### src/rtl/mips_cpu_sequencer_if.sv
// Sequencer-to-core bundle: instruction fetch port, decode feedback and stage enables.
// master = sequencer side, slave = memory/decode/datapath side.
interface mips_cpu_sequencer_if #(
    parameter int ADDR_W = 32
);
    logic              waitrequest;
    logic [31:0]       instr_readdata;
    logic              mem_op;
    logic              branch_valid;
    logic              branch_taken;
    logic [ADDR_W-1:0] branch_target;
    logic [ADDR_W-1:0] pc;
    logic [31:0]       ir;
    logic              fetch_en;
    logic              exec_en;
    logic              mem_en;
    logic              wb_en;
    logic              active;
    logic [31:0]       instr_count;
    logic [2:0]        state_dbg;

    modport master (
        input  waitrequest, instr_readdata, mem_op, branch_valid, branch_taken, branch_target,
        output pc, ir, fetch_en, exec_en, mem_en, wb_en, active, instr_count, state_dbg
    );

    modport slave (
        output waitrequest, instr_readdata, mem_op, branch_valid, branch_taken, branch_target,
        input  pc, ir, fetch_en, exec_en, mem_en, wb_en, active, instr_count, state_dbg
    );
endinterface

### src/rtl/mips_cpu_sequencer.sv
// Multicycle MIPS fetch/sequence unit: PC, IR, stage FSM, branch delay slot, halt on PC==HALT_ADDR.
// Optional retired-instruction counter enabled by defining MIPS_SEQ_INSTR_COUNT_EN.
module mips_cpu_sequencer #(
    parameter int                ADDR_W       = 32,
    parameter logic [ADDR_W-1:0] RESET_VECTOR = ADDR_W'(32'hBFC0_0000),
    parameter logic [ADDR_W-1:0] HALT_ADDR    = '0,
    parameter int                BUS_MODE     = 0
) (
    input  logic                clk,
    input  logic                reset,
    input  logic                clk_enable,
    mips_cpu_sequencer_if.master bus
);
    typedef enum logic [2:0] {
        S_FETCH  = 3'd0,
        S_EXEC   = 3'd1,
        S_MEM    = 3'd2,
        S_WB     = 3'd3,
        S_HALTED = 3'd4
    } state_t;

    state_t            state;
    logic [ADDR_W-1:0] pc_q;
    logic [31:0]       ir_q;
    logic              active_q;
    logic              delay_armed;
    logic              delay_pending;
    logic [ADDR_W-1:0] pending_target;
    logic              stall;

    // Handshake: fetch_en/mem_en is the request and waitrequest=1 means not ready; a transfer
    // completes on the enabled clock edge where the request is high and waitrequest is low.
    // With BUS_MODE=0 every request completes in the cycle it is made.
    assign stall = (BUS_MODE != 0) && bus.waitrequest;

    always_ff @(posedge clk or posedge reset) begin
        if (reset) begin
            state          <= S_FETCH;
            pc_q           <= RESET_VECTOR;
            ir_q           <= '0;
            active_q       <= 1'b1;
            delay_armed    <= 1'b0;
            delay_pending  <= 1'b0;
            pending_target <= '0;
        end else if (clk_enable) begin
            case (state)
                S_FETCH: begin
                    if (pc_q == HALT_ADDR) begin
                        state    <= S_HALTED;
                        active_q <= 1'b0;
                    end else if (!stall) begin
                        ir_q  <= bus.instr_readdata;
                        state <= S_EXEC;
                    end
                end
                S_EXEC: begin
                    // A branch in a delay slot overwrites the pending target; undefined but terminates.
                    if (bus.branch_valid && bus.branch_taken) begin
                        pending_target <= {bus.branch_target[ADDR_W-1:2], 2'b00};
                        delay_armed    <= 1'b1;
                    end
                    state <= bus.mem_op ? S_MEM : S_WB;
                end
                S_MEM: begin
                    if (!stall) state <= S_WB;
                end
                S_WB: begin
                    if (delay_pending) pc_q <= pending_target;
                    else               pc_q <= pc_q + ADDR_W'(4);
                    // Armed at the branch's EXEC, promoted here, consumed at the delay slot's WB.
                    delay_pending <= delay_armed;
                    delay_armed   <= 1'b0;
                    state         <= S_FETCH;
                end
                S_HALTED: state <= S_HALTED;
                default:  state <= S_HALTED;
            endcase
        end
    end

    assign bus.pc        = pc_q;
    assign bus.ir        = ir_q;
    assign bus.active    = active_q;
    assign bus.state_dbg = state;
    assign bus.fetch_en  = !reset && (state == S_FETCH) && (pc_q != HALT_ADDR);
    assign bus.exec_en   = !reset && (state == S_EXEC);
    assign bus.mem_en    = !reset && (state == S_MEM);
    assign bus.wb_en     = !reset && (state == S_WB);

`ifdef MIPS_SEQ_INSTR_COUNT_EN
    logic [31:0] count_q;

    always_ff @(posedge clk or posedge reset) begin
        if (reset) begin
            count_q <= '0;
        end else if (clk_enable && (state == S_WB) && (count_q != 32'hFFFF_FFFF)) begin
            count_q <= count_q + 32'd1;
        end
    end

    assign bus.instr_count = count_q;
`else
    assign bus.instr_count = 32'd0;
`endif
endmodule

### src/flat_wrapper.sv
// flat-port wrapper written by rule: the top's interface ports become plain ports
module mips_cpu_sequencer_flat 
#(
    parameter int                ADDR_W       = 32,
    parameter logic [ADDR_W-1:0] RESET_VECTOR = ADDR_W'(32'hBFC0_0000),
    parameter logic [ADDR_W-1:0] HALT_ADDR    = '0,
    parameter int                BUS_MODE     = 0
)
  (clk, reset, clk_enable, bus_waitrequest, bus_instr_readdata, bus_mem_op, bus_branch_valid, bus_branch_taken, bus_branch_target, bus_pc, bus_ir, bus_fetch_en, bus_exec_en, bus_mem_en, bus_wb_en, bus_active, bus_instr_count, bus_state_dbg);
  mips_cpu_sequencer_if #(.ADDR_W(ADDR_W)) bus_i ();
  input  logic clk;
  input  logic reset;
  input  logic clk_enable;
  input wire logic [$bits(bus_i.waitrequest)-1:0] bus_waitrequest;
  input wire logic [$bits(bus_i.instr_readdata)-1:0] bus_instr_readdata;
  input wire logic [$bits(bus_i.mem_op)-1:0] bus_mem_op;
  input wire logic [$bits(bus_i.branch_valid)-1:0] bus_branch_valid;
  input wire logic [$bits(bus_i.branch_taken)-1:0] bus_branch_taken;
  input wire logic [$bits(bus_i.branch_target)-1:0] bus_branch_target;
  output wire logic [$bits(bus_i.pc)-1:0] bus_pc;
  output wire logic [$bits(bus_i.ir)-1:0] bus_ir;
  output wire logic [$bits(bus_i.fetch_en)-1:0] bus_fetch_en;
  output wire logic [$bits(bus_i.exec_en)-1:0] bus_exec_en;
  output wire logic [$bits(bus_i.mem_en)-1:0] bus_mem_en;
  output wire logic [$bits(bus_i.wb_en)-1:0] bus_wb_en;
  output wire logic [$bits(bus_i.active)-1:0] bus_active;
  output wire logic [$bits(bus_i.instr_count)-1:0] bus_instr_count;
  output wire logic [$bits(bus_i.state_dbg)-1:0] bus_state_dbg;
  assign bus_i.waitrequest = bus_waitrequest;
  assign bus_i.instr_readdata = bus_instr_readdata;
  assign bus_i.mem_op = bus_mem_op;
  assign bus_i.branch_valid = bus_branch_valid;
  assign bus_i.branch_taken = bus_branch_taken;
  assign bus_i.branch_target = bus_branch_target;
  assign bus_pc = bus_i.pc;
  assign bus_ir = bus_i.ir;
  assign bus_fetch_en = bus_i.fetch_en;
  assign bus_exec_en = bus_i.exec_en;
  assign bus_mem_en = bus_i.mem_en;
  assign bus_wb_en = bus_i.wb_en;
  assign bus_active = bus_i.active;
  assign bus_instr_count = bus_i.instr_count;
  assign bus_state_dbg = bus_i.state_dbg;
  mips_cpu_sequencer #(.ADDR_W(ADDR_W), .RESET_VECTOR(RESET_VECTOR), .HALT_ADDR(HALT_ADDR), .BUS_MODE(BUS_MODE)) u_core (.clk(clk), .reset(reset), .clk_enable(clk_enable), .bus(bus_i));
endmodule
### config.mk
export PLATFORM = asap7
export DESIGN_NAME = mips_cpu_sequencer_flat
export DESIGN_NICKNAME = d
export VERILOG_FILES = /design/src/rtl/mips_cpu_sequencer_if.sv /design/src/rtl/mips_cpu_sequencer.sv /design/src/flat_wrapper.sv
export SDC_FILE = /design/constraint.sdc
export NUM_CORES = 1
export LEC_CHECK = 0
export BUFFER_PORTS_ARGS = -buffer_cell BUFx2_ASAP7_75t_R
export CORE_MARGIN = 2.5
export CORE_UTILIZATION = 40
export CORNER = TC
export DETAILED_ROUTE_END_ITERATION = 8
export GPL_ROUTABILITY_DRIVEN = 0
export HOLD_SLACK_MARGIN = 8.0
export SETUP_SLACK_MARGIN = 30.0
export SLEW_MARGIN = 20
export SYNTH_ARGS = -nofsm -noshare
export SYNTH_HDL_FRONTEND = slang
export SYNTH_SLANG_ARGS = --single-unit
export TNS_END_PERCENT = 5
### constraint.sdc
# times in ps, capacitances in fF
create_clock -name clk -period 1300 [get_ports clk]
set_input_delay 130 -clock clk [delete_from_list [all_inputs] [get_ports clk]]
set_output_delay 130 -clock clk [all_outputs]
set_load 5 [all_outputs]
==> metrics.txt, run 1 <==
R2R cell count 6; Avg Inst Size Synth ~0.14 sq um; Gates resized, CTS repair 0; Nets approximately 850; Placed Cells incl. Taps around 870; initial core utilization 41.0%; Pleak 62.6 nW; Synth async-reset ratio 100%; global-route wire length before repair 3040 microns; worst slack on hold paths about 54 ps; power per cell area about 5200 nW/um^2; Most used DFF post-synth DFFASRHQNx1; Area growth, synth to finish 19.7%; Port-buffer cells around 140; yosys warns 1; initial DRC count 210; Site Rows 51; average wire per standard cell 2.26 microns; normalized max-slew margin 30.7%; post-synth cell types 38; Core ar. around 190 sq um; total setup buffers inserted after CTS 0; crit end category output pin; compound-gate portion of the synthesized area approximately 20%; H-tree depth 3; Hold Path Depth 1; Worst EP arrival roughly 360 ps; final non-filler cell total between 800 and 900; I/O Pins approximately 180; Mapped Cells roughly 570; Netlist Area Pre-Place 78.6 sq um; Required @ worst endpoint about 1200 ps; largest family of logic cells by synthesized area simple AND/OR/NAND/NOR gates; die area approximately 360 sq um; total gr overflow 0; Synth Register Bits 98; worst hold path class flip-flop to flip-flop; fin crit period around 500 ps; vias in the first global route between 5,000 and 6,000; CTS Root Buffer Type BUFx4; Die Wd around 19 microns; adder-cell share of the synthesized area 0%; actual slew at the worst max-slew pin roughly 220 ps; CP Launch Type flip-flop; DRC errors left 0; simple-gate share of the synthesized area between 20% and 30%; post-synthesis xor/xnor area fraction less than 1%; clock-pin slew on the worst setup and hold paths ~32 ps; crit-path max FO 11; WL M2 around 700 microns; Setup TNS Final 0 ps; largest net degree at the start of global routing just over 70; status finished clean; drt pass-1 iters 4; clk buf depth 2; total clock sinks 98; Die Y roughly 19 microns; Max Cap Viol 0; final hold viol count 0; Max Slew Vio Count 0; RSZ-0062 raised after global routing false; cts bufs inserted 9; Crit Path Class flip-flop to output pin; M4 wire len roughly 350 microns; crit share post-route 38.0%; Clock Latency Late Sink around 68 ps; Post-Route WL roughly 2000 microns; CTS tree built; Vias/cell 6.59; Peak Freq between 2000 and 2500 MHz; Worst VDD drop 1.09 mV; ANT cells 0; vias about 5,800; overall routing resource usage roughly 6.6%; final setup violation count 0; ANT nets after route 0; clock skew approximately 4.7 ps; sequential share of the synthesized area 47.3%; layout cell share with drive strength beyond 1 between 30 and 40%; cts hold-fix bufs 0; HPWL Detailed between 1500 and 2000 microns; M3 wire len 835 microns
layout by cell type, fill, tap and decap left out, drive strengths merged, types with 5 or more instances in the layout:
cell	netlist	layout
BUF	76	153
OR4	22	22
DFFASRHQN	98	98
OR5	8	8
OR3	20	20
OA21	68	68
OAI21	9	9
NAND2	69	69
TIELO	1	34
AO21	27	27
NOR2	6	6
OAI22	12	12
AND5	5	5
AND3	18	18
AND4	8	8
TIEHI	1	98
OA211	5	5
INV	81	86
AOI22	8	8
power by group:
part	total, mW	switching [mW]	leakage [nW]	internal, mW
clock	0.0533	0.0342	2.27	0.0191
combinational	0.239	0.133	41.9	0.106
sequential	0.195	0.0476	18.5	0.147
total	0.487	0.215	62.6	0.272
flip-flops by register name, summed over array words and instances, names as in the netlist:
name / flops
u_core.bus.active: 1
u_core.bus.ir: 32
u_core.bus.pc: 30
u_core.bus.state_dbg: 3
u_core.delay_armed: 1
u_core.delay_pending: 1
u_core.pending_target: 30
worst max-delay path, cell delays in order, from the launching register on:
cell and delay [ps]:
DFFASRHQNx1 99, AND4x1 43, AND5x1 43, AND4x1 47, OR4x1 25, INVx1 8
BUFx2 28
synth_stat cells (6+ instances only):
library cell  instances  share of area (%)
OA21x2               68                8.8
AND4x1                7               0.91
INVx1                81                4.5
OAI22x1              12                2.2
NOR2x1                6               0.67
NAND2x1              69                7.7
OAI21x1               9                1.3
DFFASRHQNx1          98                 47
OR5x1                 7                1.0
AND3x1               16                1.8
AO21x1               27                3.0
OR4x1                18                2.3
AOI22x1               8                1.5
BUFx2                73                6.8
OR3x1                19                2.1
layout make-up:
type	instances	area, sq um
Timing Repair Buffer	143	10.5
Clock buffer	10	1.12
Fill cell	1056	97.8
Tie cell	132	5.77
Clock inverter	6	0.889
Inverter	81	3.57
Multi-Input combinational cell	312	32.1
Sequential cell	98	37.1
Tap cell	102	2.97
final timing paths:
| path | startpoint | to | slack (ps) |
|---|---|---|---|
| max | u_core.bus.pc[23] | bus_fetch_en | 806 |
| min | u_core.bus.active | u_core.bus.active | 54 |
| max reg2reg | u_core.bus.pc[3] | u_core.bus.pc[29] | 866 |
| min reg2reg | u_core.bus.active | u_core.bus.active | 54 |
| max in group asynchronous | reset | u_core.bus.pc[23] | 1027 |
| min in group asynchronous | reset | u_core.bus.ir[2] | 82 |
routing by layer:
| metal | part of all wire, % | up-vias | track usage [%] |
|---|---|---|---|
| M7 | 0 | - | 0 |
| M2 | 35 | 3176 | 13.1 |
| M5 | 6.2 | 0 | 2.42 |
| M4 | 17 | 96 | 5.94 |
| M3 | 42 | 395 | 11.2 |
| M1 | - | 2160 | - |
| M6 | 0 | 0 | 0 |
cell families after synthesis:
group           after synthesis
other cells                   2
compound gates              142
simple gates                169
flops                        98
buf+inv                     157
xor+xnor                      1
metrics by stage:
stage,utilization (%),area [sq um],power (mW),setup slack [ps]
finish,49.0,94.1,0.487,806
global route,49.0,94.1,0.506,794
CTS,49.0,94.1,0.490,805
detailed placement,48.0,92.1,0.437,875
global placement,48.0,92.1,0.434,878
floorplan,-,84.3,0.393,634
Note: power is estimated with default switching activity, not from simulation.
==> run 2: changes to the inputs <==
==> constraint.sdc (replaced) <==
# times in ps, capacitances in fF
create_clock -name clk -period 481 [get_ports clk]
set_input_delay 48.1 -clock clk [delete_from_list [all_inputs] [get_ports clk]]
set_output_delay 48.1 -clock clk [all_outputs]
set_load 5 [all_outputs]
==> metrics.txt, run 2 (same netlist as run 1, synthesis figures left out) <==
Required @ worst endpoint 531 ps (was 1170 ps); die area 362 sq um (unchanged); CTS tree built (unchanged); Post-Route WL 2090 microns (was 2000 microns); I/O Pins 175 (unchanged); Max Cap Viol 0 (unchanged); Post-Place Setup Slack 63.5 ps (was 875 ps); Placed Cells incl. Taps 872 (was 868); CP max stage cell DFFASRHQNx1 (unchanged); initial core utilization 41.0% (unchanged); Pleak 67.3 nW (was 62.6 nW); fin util 51.3% (was 49.0%); CP Launch Type flip-flop (unchanged); Setup TNS Final 0 ps (unchanged); crit share post-route between 80% and 90%; fin crit period around 430 ps; layout cell share with drive strength beyond 1 37.3% (was 32.4%); status finished clean (unchanged); max reg flops 32 (unchanged); Crit Path Class flip-flop to flip-flop (was flip-flop to output pin); clock-pin slew on the worst setup and hold paths 26 ps (was 32 ps); part of the power in the clock network 9.6% (was 10.9%); total setup buffers inserted after CTS 0 (unchanged); final non-filler cell total 946 (was 884); P_sw 0.568 mW (was 0.215 mW); Die Wd 19.0 microns (unchanged); M4 wire len 327 microns (was 349 microns); average wire per standard cell 2.21 microns (was 2.26 microns); overall routing resource usage 6.79% (was 6.55%); PnR worst setup slack 54.9 ps (was 806 ps); CTS Root Buffer Type BUFx4 (unchanged); cts bufs inserted 9 (unchanged); total gr overflow 0 (unchanged); Clock Latency Late Sink 66 ps (was 68 ps); crit-path max FO 8 (was 11); vias 6,157 (was 5,827); M3 GRT Util 12.1% (was 11.2%); final setup violation count 0 (unchanged); HPWL Detailed 1570 microns (was 1520 microns); Max Slew Vio Count 0 (unchanged); clock skew 4.91 ps (was 4.70 ps); internal power 0.745 mW (was 0.272 mW); overall power 1.31 mW (was 0.487 mW); most frequent cells in the layout 200 x BUFx2, 98 x DFFASRHQNx1, 98 x TIEHIx1 (was 137 x BUFx2, 98 x DFFASRHQNx1, 98 x TIEHIx1); Worst VDD drop 2.78 mV (was 1.09 mV); clk buf depth 2 (unchanged); most common cell after layout, fill and taps aside BUFx2 (unchanged); total clock sinks 98 (unchanged); crit path cell chain OR4x2 > OR5x1 > OR3x2 > OR4x1 > NAND3x1 > AND3x2 (was AND4x1 > AND5x1 > AND4x1 > OR4x1 > INVx1 > BUFx2); initial DRC count 158 (was 210); Core ar. 192 sq um (unchanged); max incr delay on CP 87 ps (was 99 ps); actual slew at the worst max-slew pin 197 ps (was 222 ps); sequential group share of total power 39.7% (was 40.0%); final hold viol count 0 (unchanged); DRC errors left 0 (unchanged); sw frac 43.2% (was 44.1%); crit end category flip-flop (was output pin); RSZ-0062 raised after global routing false (unchanged); Die Y 19.0 microns (unchanged); Worst EP arrival 476 ps (was 364 ps); ANT nets after route 0 (unchanged); power per cell area 13,300 nW/um^2 (was 5180 nW/um^2); Area growth, synth to finish 25.2% (was 19.7%); combinational power share 50.6% (was 49.0%); largest net degree at the start of global routing 66 (was 72); H-tree depth 3 (unchanged); Site Rows 51 (unchanged); busiest grt layer M2 (unchanged); M3 wire len 914 microns (was 835 microns); WL M2 741 microns (was 692 microns); normalized max-slew margin 38.4% (was 30.7%); GR Util M2 14.0% (was 13.1%); worst hold path class primary input to flip-flop (was flip-flop to flip-flop); Port-buffer cells 137 (unchanged); drt pass-1 iters 4 (unchanged); global-route wire length before repair 3190 microns (was 3040 microns); Peak Freq around 2300 MHz; vias in the first global route 5,721 (was 5,461); Nets 914 (was 848); GR Util M4 5.30% (was 5.94%); Vias/cell 6.51 (was 6.59); ANT cells 0 (unchanged)
==> run 2: cell count changes in the layout (fill, tap and decap cells not counted), sizes merged <==
cell     change
INV          -5
CKINVDC      -1
BUF         +68
==> run 2: worst max-delay path, delay by kind of cell, from the launching register on <==
kind | cells | cell delay [ps]
simple gates | 6 | 319
flops | 1 | 87
==> run 2: worst paths after layout <==
check | from | end | slack (ps) | cells after the start
max | u_core.bus.pc[2] | u_core.bus.pc[29] | 55 | 6
min | clk_enable | u_core.bus.state_dbg[1] | 14 | 3
max reg2reg | u_core.bus.pc[2] | u_core.bus.pc[29] | 55 | 6
min reg2reg | u_core.bus.active | u_core.bus.active | 56 | 1
max in group asynchronous | reset | u_core.bus.pc[22] | 273 | 3
min in group asynchronous | reset | u_core.bus.ir[7] | 19 | 2
==> run 2: through the flow <==
step | hold WS [ps] | area, sq um
after floorplan | 53.6 | 84.3
after global placement | 56.4 | 92.5
after detailed placement | 56.1 | 92.5
after CTS | 11.2 | 98.4
after global routing | 9.69 | 98.4
final | 13.8 | 98.4
==> run 2: area by class of cell <==
type / count / area [sq um]
inverter: 81 / 3.57
clock buffer: 12 / 1.37
sequential: 98 / 37.1
multi-input combinational: 312 / 32.1
tie: 132 / 5.77
timing repair buffer: 209 / 15.5
fill: 1044 / 93.4
tap: 102 / 2.97
==> run 2: repair_timing <==
action | CTS | global route
hold buffers | 62 | 0
setup endpoints to repair | 0 | 0
resized for setup | 0 | 0
hold endpoints to repair | 62 | 0
==> run 2: metal layers <==
metal	vias to the layer above	share of wire, %
M4	90	16
M6	0	0
M3	415	44
M1	2288	-
M5	0	5.0
M2	3364	35
M7	-	0
==> run 2: power groups by stage <==
stage,combinational (mW),sequential (mW),clock (mW)
after CTS,0.669,0.522,0.128
after floorplan,0.573,0.487,0
after global placement,0.654,0.527,0
after global routing,0.698,0.531,0.136
final,0.665,0.522,0.127
after detailed placement,0.658,0.529,0
==> run 3: changes to the inputs <==
--- a/config.mk
+++ b/config.mk
@@ -6,12 +6,15 @@
 export NUM_CORES = 1
 export LEC_CHECK = 0
 export BUFFER_PORTS_ARGS = -buffer_cell BUFx2_ASAP7_75t_R
+export CELL_PAD_IN_SITES_DETAIL_PLACEMENT = 1
+export CELL_PAD_IN_SITES_GLOBAL_PLACEMENT = 1
 export CORE_MARGIN = 2.5
 export CORE_UTILIZATION = 40
 export CORNER = TC
 export DETAILED_ROUTE_END_ITERATION = 8
 export GPL_ROUTABILITY_DRIVEN = 0
 export HOLD_SLACK_MARGIN = 8.0
+export PLACE_DENSITY_LB_ADDON = 0.1
 export SETUP_SLACK_MARGIN = 30.0
 export SLEW_MARGIN = 20
 export SYNTH_ARGS = -nofsm -noshare
==> metrics.txt, run 3 (same netlist as run 1, synthesis figures left out) <==
crit-path max FO 8 (unchanged); average wire per standard cell 2.28 microns (was 2.21 microns); Core ar. 192 sq um (unchanged); Clock Latency Late Sink 68 ps (was 66 ps); Site Rows 51 (unchanged); actual slew at the worst max-slew pin 152 ps (was 197 ps); CP max stage cell DFFASRHQNx1 (unchanged); overall routing resource usage 7.12% (was 6.79%); Max Slew Vio Count 0 (unchanged); clock skew 5.18 ps (was 4.91 ps); Nets 931 (was 914); max reg flops 32 (unchanged); Port-buffer cells 137 (unchanged); cts bufs inserted 9 (unchanged); initial DRC count 177 (was 158); DRC errors left 0 (unchanged); R2R cell count 6 (unchanged); most frequent cells in the layout 214 x BUFx2, 98 x DFFASRHQNx1, 98 x TIEHIx1 (was 200 x BUFx2, 98 x DFFASRHQNx1, 98 x TIEHIx1); CTS Root Buffer Type BUFx4 (unchanged); crit path cell chain OR4x2 > OR5x1 > OR3x2 > OR4x1 > NAND3x1 > AND3x2 (unchanged); Die Y 19.0 microns (unchanged); Area growth, synth to finish 27.6% (was 25.2%); Peak Freq 2330 MHz (was 2350 MHz); layout cell share with drive strength beyond 1 38.8% (was 37.3%); vias in the first global route 6,002 (was 5,721); global-route wire length before repair 3310 microns (was 3190 microns); RSZ-0062 raised after global routing false (unchanged); clk buf depth 2 (unchanged); Setup TNS Final 0 ps (unchanged); total gr overflow 0 (unchanged); total clock sinks 98 (unchanged); max incr delay on CP 90 ps (was 87 ps); I/O Pins 175 (unchanged); Required @ worst endpoint 533 ps (was 531 ps); worst hold path class primary input to flip-flop (unchanged); Pleak 69.4 nW (was 67.3 nW); fin crit period 428 ps (was 426 ps); Placed Cells incl. Taps 873 (was 872); status finished clean (unchanged); vias 6,233 (was 6,157); Max Cap Viol 0 (unchanged); power per cell area 13,200 nW/um^2 (was 13,300 nW/um^2); Hold Path Depth 3 (unchanged); die area 362 sq um (unchanged); largest net degree at the start of global routing 75 (was 66); Vias/cell 6.45 (was 6.51); ANT cells 0 (unchanged); CTS tree built (unchanged); fill count 1,424 (was 1,044); crit share post-route 89.0% (was 88.6%); clock-pin slew on the worst setup and hold paths 32 ps (was 26 ps); final hold viol count 0 (unchanged); Worst VDD drop 2.55 mV (was 2.78 mV); HPWL Detailed 1600 microns (was 1570 microns); Die Wd 19.0 microns (unchanged); most common cell after layout, fill and taps aside BUFx2 (unchanged); final non-filler cell total 967 (was 946); multi-input logic area 32.1 sq um (unchanged); H-tree depth 3 (unchanged); Worst EP arrival 480 ps (was 476 ps); fin util 52.3% (was 51.3%); Post-Route WL 2210 microns (was 2090 microns); ANT nets after route 0 (unchanged); final setup violation count 0 (unchanged); normalized max-slew margin 52.4% (was 38.4%); storage element area 37.1 sq um (unchanged); Crit Path Class flip-flop to flip-flop (unchanged); drt pass-1 iters 4 (unchanged); crit end category flip-flop (unchanged); CP Launch Type flip-flop (unchanged); initial core utilization 41.0% (unchanged)
run 3: critical path, delay by kind of cell (launching register included):
| kind | cells | cell delay (ps) |
|---|---|---|
| flip-flops | 1 | 90 |
| AND/OR/NAND/NOR | 6 | 319 |
run 3: layout make-up:
cell class	instances	area share, %
inverter	81	3.56
tie	132	5.76
clock buffer	10	0.988
multi-input combinational	312	32.0
timing repair buffer	226	17.2
clock inverter	6	0.509
sequential	98	37.0
tap	102	2.97
run 3: final timing paths:
kind                                        from  slack [ps]                       to
max                             u_core.bus.pc[3]          53        u_core.bus.pc[29]
min                        bus_instr_readdata[5]          14         u_core.bus.ir[5]
max reg2reg                     u_core.bus.pc[3]          53        u_core.bus.pc[29]
min reg2reg                    u_core.bus.active          55        u_core.bus.active
max in group asynchronous                  reset         267        u_core.bus.pc[25]
min in group asynchronous                  reset          18  u_core.bus.state_dbg[0]
run 3: through the flow:
stage	power, mW	area (sq um)	setup WS [ps]	hold slack (ps)
4_1_cts	1.32	98.7	55.0	8.31
6_report	1.32	100	52.7	13.6
3_3_place_gp	1.18	92.6	63.7	56.6
5_1_grt	1.37	100	40.7	8.26
2_1_floorplan	1.06	84.3	102	53.6
3_5_place_dp	1.19	92.6	61.1	56.9
run 3: what timing repair did:
item | CTS | global route
setup buffers | 0 | 0
endpoints found under the setup margin | 0 | 0
resized for setup | 0 | 0
hold endpoints to repair | 79 | 13
hold buffers | 63 | 13
run 3: per-layer routing:
| layer | track usage [%] | share of wire [%] | wire length (microns) |
|---|---|---|---|
| M2 | 13.9 | 34 | 760 |
| M7 | 0 | 0 | 0 |
| M3 | 13.1 | 45 | 993 |
| M6 | 0 | 0 | 0 |
| M5 | 2.85 | 5.6 | 124 |
| M4 | 5.38 | 15 | 329 |
run 3: power by group:
part | switching [mW] | internal, mW
Sequential | 0.119 | 0.398
Combinational | 0.375 | 0.299
Clock | 0.0877 | 0.0421
Total | 0.581 | 0.739
